File: config.mk
export PLATFORM = asap7
export DESIGN_NAME = ppu_stream
export DESIGN_NICKNAME = d
export VERILOG_FILES = /design/src/rtl/ppu_stream.sv
export SDC_FILE = /design/constraint.sdc
export NUM_CORES = 1
export LEC_CHECK = 0
export ABC_AREA = 1
export BUFFER_PORTS_ARGS = -buffer_cell BUFx4_ASAP7_75t_R
export CAP_MARGIN = 40
export CORE_ASPECT_RATIO = 1.1
export CORE_MARGIN = 1.2
export CORE_UTILIZATION = 30
export CORNER = BC
export DETAILED_ROUTE_END_ITERATION = 10
export GPL_TIMING_DRIVEN = 0
export HOLD_SLACK_MARGIN = 5.0
export PLACE_DENSITY = 0.52
export SYNTH_ARGS = -nofsm -noshare
export SYNTH_HDL_FRONTEND = slang
export SYNTH_SLANG_ARGS = --single-unit
File: constraint.sdc
# times in ps, capacitances in fF
create_clock -name clk -period 290 [get_ports clk]
set_clock_uncertainty 20 [all_clocks]
set_input_delay 0 -clock clk [delete_from_list [all_inputs] [get_ports clk]]
set_output_delay 0 -clock clk [all_outputs]
set_load 1 [all_outputs]
File: src/rtl/ppu_stream.sv
// ppu_stream: pixel stream processor (input FIFO, raster-tracked output, pattern modes).
// Define PPU_FREERUN_EN to start each new frame immediately instead of waiting for frame_sync.
module ppu_stream #(
   parameter int DATA_W     = 8,
   parameter int H_PIX      = 32,
   parameter int V_PIX      = 32,
   parameter int FIFO_DEPTH = 16,
   parameter int FCNT_W     = 8
) (
   input  logic              clk,
   input  logic              rst,
   input  logic              frame_sync,
   input  logic [2:0]        mode,
   input  logic [DATA_W-1:0] in_data,
   input  logic              in_valid,
   output logic              in_ready,
   output logic [DATA_W-1:0] out_data,
   output logic              out_valid,
   input  logic              out_ready,
   output logic              out_sof,
   output logic              out_eol,
   output logic [FCNT_W-1:0] frame_cnt
);
   localparam int HW = $clog2(H_PIX);
   localparam int VW = $clog2(V_PIX);
   localparam int XW = HW > VW ? HW : VW;
   localparam int AW = $clog2(FIFO_DEPTH);
   localparam int UH = DATA_W / 2;
   localparam int LH = DATA_W - UH;
   localparam logic [HW-1:0] H_LAST = HW'(H_PIX - 1);
   localparam logic [VW-1:0] V_LAST = VW'(V_PIX - 1);

   typedef enum logic {WAIT_SYNC, RUN} state_t;

   state_t              state, state_n;
   logic [HW-1:0]       h, h_n;
   logic [VW-1:0]       v, v_n, vf;
   logic [FCNT_W-1:0]   fcnt_n;
   logic                sync_q, sync_edge;
   logic [DATA_W-1:0]   mem [FIFO_DEPTH];
   logic [AW-1:0]       rptr, wptr;
   logic [AW:0]         cnt;
   logic                empty, push, pop, uses_fifo, load, h_end, v_end;
   logic [XW-1:0]       x, y;
   logic [DATA_W-1:0]   head, pix;

   function automatic logic div7(input logic [XW-1:0] a);
      return 32'(a) % 32'd7 == 32'd0;
   endfunction

   assign sync_edge = frame_sync && !sync_q;
   assign head      = mem[rptr];
   assign empty     = cnt == '0;
   assign in_ready  = !cnt[AW];
   assign push      = in_valid && in_ready;
   assign uses_fifo = mode <= 3'd1;
   assign load      = (!out_valid || out_ready) && state == RUN && !(uses_fifo && empty);
   assign pop       = load && uses_fifo;
   assign h_end     = h == H_LAST;
   assign v_end     = v == V_LAST;
   assign x         = XW'(h) ^ XW'(v);
   assign vf        = v + VW'(frame_cnt);
   assign y         = XW'(vf) ^ XW'(h);

   always_comb begin
      pix = mode == 3'd0 ? head :
            mode == 3'd1 ? (x != '0 ? head : '0) :
            mode == 3'd2 ? {DATA_W{x == '0}} :
            mode == 3'd3 ? {DATA_W{div7(x)}} :
            mode == 3'd4 ? {{UH{div7(y)}}, {LH{div7(x)}}} : '0;
   end

   // a sync edge overrides any end-of-frame advance in the same cycle
   always_comb begin
      state_n = state;
      h_n     = h;
      v_n     = v;
      fcnt_n  = frame_cnt;
      if (load) begin
         h_n = h_end ? '0 : h + 1'b1;
         v_n = !h_end ? v : v_end ? '0 : v + 1'b1;
         if (h_end && v_end) begin
`ifdef PPU_FREERUN_EN
            fcnt_n = frame_cnt + 1'b1;
`else
            state_n = WAIT_SYNC;
`endif
         end
      end
      if (sync_edge) begin
         state_n = RUN;
         h_n     = '0;
         v_n     = '0;
         fcnt_n  = frame_cnt + 1'b1;
      end
   end

   always_ff @(posedge clk or posedge rst) begin
      if (rst) begin
         state     <= WAIT_SYNC;
         h         <= '0;
         v         <= '0;
         frame_cnt <= '0;
         sync_q    <= 1'b0;
         rptr      <= '0;
         wptr      <= '0;
         cnt       <= '0;
         out_data  <= '0;
         out_valid <= 1'b0;
         out_sof   <= 1'b0;
         out_eol   <= 1'b0;
      end else begin
         state     <= state_n;
         h         <= h_n;
         v         <= v_n;
         frame_cnt <= fcnt_n;
         sync_q    <= frame_sync;
         cnt       <= cnt + (AW+1)'(push) - (AW+1)'(pop);
         if (push) wptr <= wptr + 1'b1;
         if (pop) rptr <= rptr + 1'b1;
         if (load) begin
            out_valid <= 1'b1;
            out_data  <= pix;
            out_sof   <= h == '0 && v == '0;
            out_eol   <= h_end;
         end else if (out_ready) begin
            out_valid <= 1'b0;
         end
      end
   end

   always_ff @(posedge clk) begin
      if (push) mem[wptr] <= in_data;
   end
endmodule

==> reports/qor.yml, run 1 <==
setup_path:
  critical_path.cell_chain: "INVx1, OR4x1, OAI21x1, NOR2x2, NOR2x1, INVx1, NAND2x1, AND2x2, FAx1, OR4x1, OA21x2, XOR2x2"
  worstPathArrival_ps: 309
  startpoint_type: "flop"
  worstSetupPathType: "flop to flop"
  cell_class_contributing_the_biggest_share_of_worst_path_delay: "simple AND/OR/NAND/NOR gates"
  critPathSlowestCell: "DFFASRHQNx1_ASAP7_75t_R"
  critical_path_buf_inv_count: 2
  timing.critical_path.slowest_cell_delay_ps: 49
  cp.required_ps: 319
  endpoint_kind: "flop"
  critPathMaxFanout: 4
layout:
  layout.cells.most_common: "AO21x1_ASAP7_75t_R"
  top_library_cells_by_usage_in_the_layout_fill_and_taps_aside: "AO21x1_ASAP7_75t_R (155), INVx1_ASAP7_75t_R (153), BUFx2_ASAP7_75t_R (128), DFFHQNx1_ASAP7_75t_R (128), NOR2x1_ASAP7_75t_R (126)"
  layout-area-overhead-vs-synth_pct: 21.1
  finalNetCount: 1270
  drive_gt1_share_pct: 28.4
  diodes_inserted: 0
  final_area_um2: 159
pwr:
  cellPowerDensity_nw_per_um2: 33500
  power.ir.vdd_worst_mv: 9.91
  seq_power_share_pct: 32.9
  clockPowerShare_pct: 21.7
  total_switching_power_uw: 1950
  pwr-share-comb_pct: 45.4
  swShare_pct: 36.8
  internal_power_uw: 3360
  total_leakage_power_uw: 0.0932
global_route:
  global_route.overflow_total: 0
  grt_pass1_wl_mm: 4.63
  global_route.usage.total_pct: 6.94
  grt_max_degree: 20
  vias_in_the_first_global_route: 8180
placed_design:
  gp_congestion: 0.544
  cell_area_reported_after_detailed_placement_um2: 141
  dp.final_hpwl_mm: 2.18
  port_buffers: 32
timing:
  maxSlewHeadroom_pct: 68.4
  layout_worst_path_cycle_share_pct: 96.5
  setup_violations: 0
  finalWorstPathRequiredPeriod_ps: 280
  hold_viol: 0
  fin_hold_ws_ps: 7.58
  worst-slew-pin-transition_ps: 101
  fin_tns_setup_ps: 0
  finalMaxSlewViolations: 0
  clock.fmax_ghz: 3.57
detailed_routing:
  drt_drc_violations_left: 0
  vias_per_cell: 6.36
  m3_wirelength_mm: 1.55
  wl_per_cell_um: 2.15
  drt-total-wl_mm: 3.06
  wl_m4_um: 145
  m2_routed_wirelength_after_detailed_routing_mm: 1.31
  antenna_left: 0
  num_vias: 9062
  firstDrtPassIters: 4
  drtIter0Drc: 109
logic_synthesis:
  syn_area_per_cell_um2: 0.126
  synth_cell_types: 36
  syn-cell-area_um2: 131
  register_area_share_after_synthesis_pct: 41.2
  synth.ff_latch_count: 172
  mapped_cells: 1039
  synth.yosys.warnings: 1
cts:
  tritoncts: "done"
  cts_max_path_buffers: 2
  cts_htree_levels: 4
  clockRootBuffer: "BUFx8_ASAP7_75t_R"
  cts_made_buffers: 17
  clock_insertion_delay_at_the_later_pin_of_the_skew_report_ps: 68
  clock_sink_count: 172
  clk_transition_reported_paths_ps: 13
floorplanning:
  std_cell_rows: 80
  core_area_um2: 429
  io_pins: 36
  die_y_um: 24.3
  initial_core_util_pct: 30.5
  chipWidth_um: 22.3
  floorplan.die_area_um2: 543
worst_hold_path:
  worst_hold_path_type: "primary input to flop"
flow_run:
  max_cap_viol_count: 0
status:
  outcome: "completed"
## power by group through the flow
stage	clock, uW	combinational, uW	sequential (uW)
2_1_floorplan	0	1960	1760
3_3_place_gp	0	2300	1780
3_5_place_dp	0	2310	1780
4_1_cts	1160	2410	1750
5_1_grt	1190	2530	1770
6_report	1150	2410	1750
## path summary, 6_finish.rpt
kind | slack, ps | to | start | depth (start not counted)
worst max-delay path | 10 | cnt[4]$_DFF_PP0_ | cnt[4]$_DFF_PP0_ | 12
worst min-delay path | 8 | mem[15][5]$_DFFE_PP_ | in_data[5] | 8
worst max register to register | 10 | cnt[4]$_DFF_PP0_ | cnt[4]$_DFF_PP0_ | 12
worst min register to register | 18 | out_eol$_DFFE_PP0P_ | out_eol$_DFFE_PP0P_ | 1
max in group asynchronous | 170 | out_data[4]$_DFFE_PP0P_ | rst | 11
min in group asynchronous | 10 | rptr[3]$_DFFE_PP0P_ | rst | 9
## layer usage
metal / global-route usage, % / vias up / part of all wire, %
M1: - / 3641 / -
M2: 15.8 / 5096 / 43
M3: 14.6 / 275 / 50
M4: 1.62 / 50 / 4.7
M5: 1.57 / 0 / 2.1
M6: 0 / 0 / 0
M7: 0 / - / 0
## what timing repair did
item	in CTS	in global routing
pin swaps	2	6
endpoints found under the setup margin	1	1
hold endpoints to repair	189	0
hold buffers	107	0
gates resized for setup	0	0
setup buffers	5	5
## worst reg2reg max path, stage delays in order, from the launching register on
cell and delay (ps):
DFFASRHQNx1_ASAP7_75t_R 49, INVx1_ASAP7_75t_R 8, OR4x1_ASAP7_75t_R 27, OAI21x1_ASAP7_75t_R 15, NOR2x2_ASAP7_75t_R 14, NOR2x1_ASAP7_75t_R 13, INVx1_ASAP7_75t_R 9, NAND2x1_ASAP7_75t_R 11
AND2x2_ASAP7_75t_R 18, FAx1_ASAP7_75t_R 19, OR4x1_ASAP7_75t_R 28, OA21x2_ASAP7_75t_R 14, XOR2x2_ASAP7_75t_R 23
## sequential cells by signal, summed over array words and instances (netlist names)
signal,count
mem,128
frame_cnt,8
out_data,8
cnt,5
h,5
v,5
rptr,4
wptr,4
out_eol,1
out_sof,1
out_valid,1
state,1
sync_q,1
## synth_stat cells, drive strengths merged
library cell    n  area, um^2
NOR2          129        11.5
OR5             1       0.117
AND3           13        1.18
TIEHI           1      0.0437
OR4             2       0.204
AOI22           8        1.17
XOR2           29        4.72
AOI21          59        6.88
NAND2         125        11.4
OR2             1      0.0875
BUF            54        4.81
DFFASRHQN      44        16.7
DFFHQN        128        37.3
XNOR2           4       0.671
OA21           57        5.82
AND2           19        1.72
AO21          155        13.6
NAND3           1       0.160
AND4            3       0.306
INV           158        7.01
FA              2       0.408
OAI21          44        5.13
NOR3            1       0.160
OR3             1      0.0875
## through the flow
stage	std cells	setup WS [ps]	power [uW]	util, %
after floorplan	1082	-9.82	3720	-
after global placement	1274	-27.4	4080	32.8
after detailed placement	1276	-27.3	4090	33.0
after CTS	1420	2.71	5320	36.9
after global routing	1425	-0.0153	5480	37.0
final	1425	10.1	5310	37.0
## area by class of cell
type | instances | area (um^2)
fillers | 2136 | 271
multi-input cells | 654 | 65.2
flip-flops and latches | 172 | 54.0
repair buffers | 151 | 12.5
inverters | 158 | 7.01
clock buffers | 21 | 6.65
plain buffers | 54 | 4.81
well taps | 160 | 4.67
tie cells | 44 | 1.92
clock inverters | 11 | 1.90
## cells by family after synthesis
| group | synth area share, % |
|---|---|
| adder cells (fa/ha/maj) | 0.311 |
| AND/OR/NAND/NOR | 20.5 |
| XOR/XNOR | 4.11 |
| buffers and inverters | 9.02 |
| other | 0.0334 |
| AO/OA/AOI/OAI | 24.8 |
| flip-flops | 41.2 |
Power figures use the tool's default switching activity.
==> inputs of run 2 (changes only) <==
PLACE_DENSITY = not set   (was 0.52)
clock period = 271 ps   (was 290 ps; I/O delays follow)
==> reports/qor.yml, run 2 (same netlist as run 1, synthesis figures left out) <==
status:
  outcome: "complete, but fails checks"
  violations: "negative setup slack"
setup_path:
  critPathMaxFanout: 4
  critical_path.cell_chain: "INVx1, OR3x1, OAI21x1, NOR2x2, NOR2x1, INVx1, NAND2x1, AND2x2, FAx1, OR4x1, OA21x2, XOR2x2"
  reg2reg_setup_slack_ps: -19
  startpoint_type: "flop"
  endpoint_kind: "flop"
  critPathSlowestCell: "DFFASRHQNx1_ASAP7_75t_R"
  critPathMostFrequentCell: "INVx1_ASAP7_75t_R"
  cp.required_ps: 295
  worstSetupPathType: "flop to flop"
  worstPathArrival_ps: 314
  critical_path_buf_inv_count: 2
  timing.critical_path.slowest_cell_delay_ps: 44
  cell_class_contributing_the_biggest_share_of_worst_path_delay: "simple AND/OR/NAND/NOR gates"
timing:
  post_route_worst_setup_slack_ps: -18.8
  fin_hold_ws_ps: 9.16
  clock.fmax_ghz: 3.45
  hold_viol: 0
  grt_setup_unrepaired: "true"
  fin_tns_setup_ps: -20.9
  layout_worst_path_cycle_share_pct: 107
  finalWorstPathRequiredPeriod_ps: 290
  worst-slew-pin-transition_ps: 102
  finalMaxSlewViolations: 0
  maxSlewHeadroom_pct: 68.0
  setup_violations: 2
detailed_routing:
  num_vias: 9250
  drtIter0Drc: 168
  m3_wirelength_mm: 1.55
  antenna_left: 0
  wl_m4_um: 181
  drt_drc_violations_left: 0
  drt-total-wl_mm: 3.02
  firstDrtPassIters: 4
  vias_per_cell: 6.47
  m2_routed_wirelength_after_detailed_routing_mm: 1.23
  wl_per_cell_um: 2.11
cts:
  clockRootBuffer: "BUFx8_ASAP7_75t_R"
  tritoncts: "done"
  clock_insertion_delay_at_the_later_pin_of_the_skew_report_ps: 62
  cts_htree_levels: 4
  cts_max_path_buffers: 2
  clk_transition_reported_paths_ps: 11
  clock_sink_count: 172
  cts_made_buffers: 17
floorplanning:
  floorplan.die_area_um2: 543
  std_cell_rows: 80
  core_area_um2: 429
  chipWidth_um: 22.3
  io_pins: 36
  initial_core_util_pct: 30.5
  die_y_um: 24.3
pwr:
  total_leakage_power_uw: 0.0930
  power.ir.vdd_worst_mv: 7.38
  cellPowerDensity_nw_per_um2: 35500
layout:
  layout.cells.most_common: "AO21x1_ASAP7_75t_R"
  layout-area-overhead-vs-synth_pct: 20.6
  finalNetCount: 1274
  register_bank_with_the_most_flops: "mem"
  diodes_inserted: 0
  largest_register_ff_count: 128
  top_library_cells_by_usage_in_the_layout_fill_and_taps_aside: "AO21x1_ASAP7_75t_R (155), INVx1_ASAP7_75t_R (152), DFFHQNx1_ASAP7_75t_R (128)"
  largestRegisters: "mem: 128 flops, frame_cnt: 8 flops, out_data: 8 flops"
  drive_gt1_share_pct: 28.8
global_route:
  global_route.overflow_total: 0
  vias_in_the_first_global_route: 8449
  grt_pass1_wl_mm: 4.62
  global_route.usage.total_pct: 6.85
  grt_max_degree: 19
placed_design:
  gp_congestion: 0.564
  dp.final_hpwl_mm: 2.12
  port_buffers: 32
worst_hold_path:
  worst_hold_path_type: "primary input to flop"
flow_run:
  max_cap_viol_count: 0
-- run 2: cell types whose count changed in the layout (fill, tap and decap cells not counted), moves of 2 or more --
| cell | delta |
|---|---|
| BUFx2_ASAP7_75t_R | -5 |
| BUFx3_ASAP7_75t_R | +10 |
| CKINVDCx5p33_ASAP7_75t_R | -2 |
| INVx4_ASAP7_75t_R | +2 |
| BUFx4f_ASAP7_75t_R | +2 |
| INVx3_ASAP7_75t_R | +2 |
| BUFx12f_ASAP7_75t_R | -2 |
| INVx8_ASAP7_75t_R | -2 |
-- run 2: path summary, 6_finish.rpt --
path | start | endpoint | cells after the start
worst min register to register | out_eol$_DFFE_PP0P_ | out_eol$_DFFE_PP0P_ | 1
min in group asynchronous | rst | wptr[1]$_DFFE_PP0P_ | 9
worst max register to register | cnt[3]$_DFF_PP0_ | cnt[4]$_DFF_PP0_ | 12
max in group asynchronous | rst | out_data[5]$_DFFE_PP0P_ | 10
worst min-delay path | in_data[3] | mem[8][3]$_DFFE_PP_ | 7
worst max-delay path | cnt[3]$_DFF_PP0_ | cnt[4]$_DFF_PP0_ | 12
-- run 2: power by group --
group / switching [uW] / internal [uW] / total [uW]
sequential: 206 / 1660 / 1870
combinational: 1410 / 1200 / 2610
clock: 448 / 684 / 1130
total: 2060 / 3550 / 5610
-- run 2: worst register-to-register path, stage by stage, from the launching register on --
cell	delay, ps
DFFASRHQNx1_ASAP7_75t_R	44
INVx1_ASAP7_75t_R	11
OR3x1_ASAP7_75t_R	26
OAI21x1_ASAP7_75t_R	21
NOR2x2_ASAP7_75t_R	19
NOR2x1_ASAP7_75t_R	13
INVx1_ASAP7_75t_R	8
NAND2x1_ASAP7_75t_R	10
AND2x2_ASAP7_75t_R	17
FAx1_ASAP7_75t_R	20
OR4x1_ASAP7_75t_R	29
OA21x2_ASAP7_75t_R	14
XOR2x2_ASAP7_75t_R	23
-- run 2: layout make-up --
cell class	instances	area (um^2)
repair buffers	155	12.8
clock inverters	10	1.17
inverters	158	7.03
multi-input cells	654	65.4
clock buffers	22	6.28
fillers	2107	271
flip-flops and latches	172	54.0
well taps	160	4.67
plain buffers	54	4.83
tie cells	44	1.92
-- run 2: metrics by stage --
step,instances,power (uW),setup slack [ps],utilization (%),instance area (um^2)
floorplan,1082,3980,-28.8,-,133
global placement,1274,4350,-49.3,32.8,141
detailed placement,1276,4370,-52.3,32.9,141
CTS,1422,5600,-18.2,36.6,157
global route,1429,5790,-25.6,36.8,158
finish,1429,5610,-18.8,36.8,158
-- run 2: per-layer routing --
layer  track usage, %  part of all wire (%)  vias up
M7                  0                     0        -
M6                  0                     0        0
M3               14.5                    51      342
M4               1.46                   6.0       52
M1                  -                     -     3650
M2               15.6                    41     5206
M5               1.68                   2.1        0
-- run 2: timing repair --
action                                  in CTS  in global routing
hold buffers                               102                  0
endpoints found under the setup margin       7                  9
setup buffers                               12                  8
resized for setup                            0                  4
endpoints found under the hold margin      161                  0
pin swaps                                    9                 15
==> inputs of run 3 (changes only) <==
CORE_MARGIN = not set   (was 1.2)
==> reports/qor.yml, run 3 (same netlist as run 1, synthesis figures left out) <==
status:
  outcome: "complete, but fails checks"
  violations: "negative setup slack"
global_route:
  global_route.usage.total_pct: 7.02
  grt_pass1_wl_mm: 4.52
  global_route.overflow_total: 0
  grt_max_degree: 22
  vias_in_the_first_global_route: 8166
layout:
  multi_input_comb_area_um2: 65.3
  largestRegisters: "mem: 128 flops, frame_cnt: 8 flops, out_data: 8 flops"
  layout.filler_cells: 2086
  register_bank_with_the_most_flops: "mem"
  finalNetCount: 1272
  final_area_um2: 158
  top_library_cells_by_usage_in_the_layout_fill_and_taps_aside: "AO21x1_ASAP7_75t_R (155), INVx1_ASAP7_75t_R (152), DFFHQNx1_ASAP7_75t_R (128)"
  layout.cells.most_common: "AO21x1_ASAP7_75t_R"
  drive_gt1_share_pct: 28.6
  footprint_of_the_flip_flops_and_latches_um2: 54.0
  diodes_inserted: 0
  largest_register_ff_count: 128
  layout-area-overhead-vs-synth_pct: 20.3
  instances_no_fill: 1426
cts:
  cts_htree_levels: 4
  clk_transition_reported_paths_ps: 11
  cts_made_buffers: 17
  cts_max_path_buffers: 2
  tritoncts: "done"
  clockRootBuffer: "BUFx8_ASAP7_75t_R"
  clock_insertion_delay_at_the_later_pin_of_the_skew_report_ps: 67
  clock_sink_count: 172
timing:
  clock.fmax_ghz: 3.53
  setup_violations: 1
  post_route_worst_setup_slack_ps: -11.9
  worst-slew-pin-transition_ps: 101
  layout_worst_path_cycle_share_pct: 104
  finalMaxSlewViolations: 0
  maxSlewHeadroom_pct: 68.4
  grt_setup_unrepaired: "true"
  hold_viol: 0
  finalWorstPathRequiredPeriod_ps: 283
detailed_routing:
  firstDrtPassIters: 4
  vias_per_cell: 6.38
  wl_per_cell_um: 2.08
  num_vias: 9097
  drt_drc_violations_left: 0
  antenna_left: 0
  drt-total-wl_mm: 2.97
  drtIter0Drc: 132
setup_path:
  worstPathArrival_ps: 307
  critical_path.cell_chain: "INVx1, OR3x1, OAI21x1, NOR2x2, NOR2x1, INVx1, NAND2x1, AND2x2, FAx1, OR4x1, OA21x2, XOR2x2"
  endpoint_kind: "flop"
  reg2reg_setup_slack_ps: -12
  critPathMostFrequentCell: "INVx1_ASAP7_75t_R"
  timing.critical_path.slowest_cell_delay_ps: 43
  worst_r2r_path_depth: 12
  critical_path.reg2reg.startpoint: "cnt[3]$_DFF_PP0_"
  worstReg2RegEnd: "cnt[4]$_DFF_PP0_"
  startpoint_type: "flop"
  critPathMaxFanout: 3
  cp.required_ps: 295
  worstSetupPathType: "flop to flop"
  critPathSlowestCell: "DFFASRHQNx1_ASAP7_75t_R"
worst_hold_path:
  holdCritStartpoint: "in_valid"
  worst_hold_path_type: "primary input to flop"
  hold_path_depth: 7
  min_delay_worst_endpoint: "wptr[0]$_DFFE_PP0P_"
floorplanning:
  chipWidth_um: 21.9
  core_area_um2: 429
  die_y_um: 23.9
  initial_core_util_pct: 30.5
  std_cell_rows: 80
  floorplan.die_area_um2: 525
  io_pins: 36
pwr:
  total_leakage_power_uw: 0.0931
  cellPowerDensity_nw_per_um2: 35300
  power.ir.vdd_worst_mv: 8.37
  power.total_uw: 5570
flow_run:
  max_cap_viol_count: 0
placed_design:
  gp_congestion: 0.563
  cell_area_reported_after_detailed_placement_um2: 142
  post-place-cells: 1276
  port_buffers: 32
  dp.final_hpwl_mm: 2.09
run 3: how the worst max path moves through the flow:
stage                           startpoint          endpoint  slack (ps)  cells past startpoint
after floorplan           cnt[1]$_DFF_PP0_  cnt[4]$_DFF_PP0_         -29                     12
after global placement    cnt[1]$_DFF_PP0_  cnt[4]$_DFF_PP0_         -49                     12
after detailed placement  cnt[1]$_DFF_PP0_  cnt[4]$_DFF_PP0_         -51                     12
after CTS                 cnt[1]$_DFF_PP0_  cnt[4]$_DFF_PP0_         -16                     12
after global routing      cnt[1]$_DFF_PP0_  cnt[4]$_DFF_PP0_         -20                     12
final                     cnt[3]$_DFF_PP0_  cnt[4]$_DFF_PP0_         -12                     12
run 3: layer usage:
| layer | part of all wire [%] | vias to the layer above | track usage [%] | routed length, um |
|---|---|---|---|---|
| M1 | - | 3647 | - | - |
| M2 | 42 | 5051 | 16.2 | 1240 |
| M3 | 51 | 357 | 15.0 | 1520 |
| M4 | 5.1 | 42 | 1.19 | 152 |
| M5 | 2.1 | 0 | 1.67 | 63 |
| M6 | 0 | 0 | 0 | 0 |
| M7 | 0 | - | 0 | 0 |
run 3: final cells by class:
class | instances | share of cell area (%)
sequential | 172 | 34.2
clock buffer | 23 | 4.05
timing repair buffer | 153 | 8.18
inverter | 158 | 4.46
clock inverter | 8 | 0.435
buffer | 54 | 3.05
tap | 160 | 2.96
tie | 44 | 1.22
multi-input combinational | 654 | 41.4
run 3: where the power goes:
group          switching (uW)  internal, uW
Sequential                205          1670
Combinational            1400          1190
Clock                     424           689
Total                    2030          3540
run 3: what timing repair did:
item | in CTS | in global routing
hold buffers | 97 | 1
gates resized for setup | 0 | 2
setup buffers | 11 | 11
pin swaps | 8 | 17
endpoints found under the setup margin | 7 | 8
endpoints found under the hold margin | 184 | 1
run 3: worst max-delay path, delay by kind of cell, from the launching register on:
family	cells	cell delay, ps
and+or+nand+nor	6	108
DFF	1	43
AOI/OAI and AO/OA	2	31
xor gates and xnor gates	1	23
buffers and inverters	2	20
adders and majority gates	1	19
run 3: metrics by stage:
| stage | hold WS [ps] | setup WS, ps | setup TNS, ps | utilization, % |
|---|---|---|---|---|
| after floorplan | -30.0 | -28.8 | -28.8 | - |
| after global placement | -12.9 | -48.9 | -65.8 | 32.8 |
| after detailed placement | -12.9 | -50.8 | -70.8 | 33.0 |
| after CTS | 5.34 | -15.8 | -15.8 | 36.5 |
| after global routing | 5.21 | -19.9 | -31.5 | 36.7 |
| final | 7.12 | -11.9 | -11.9 | 36.7 |
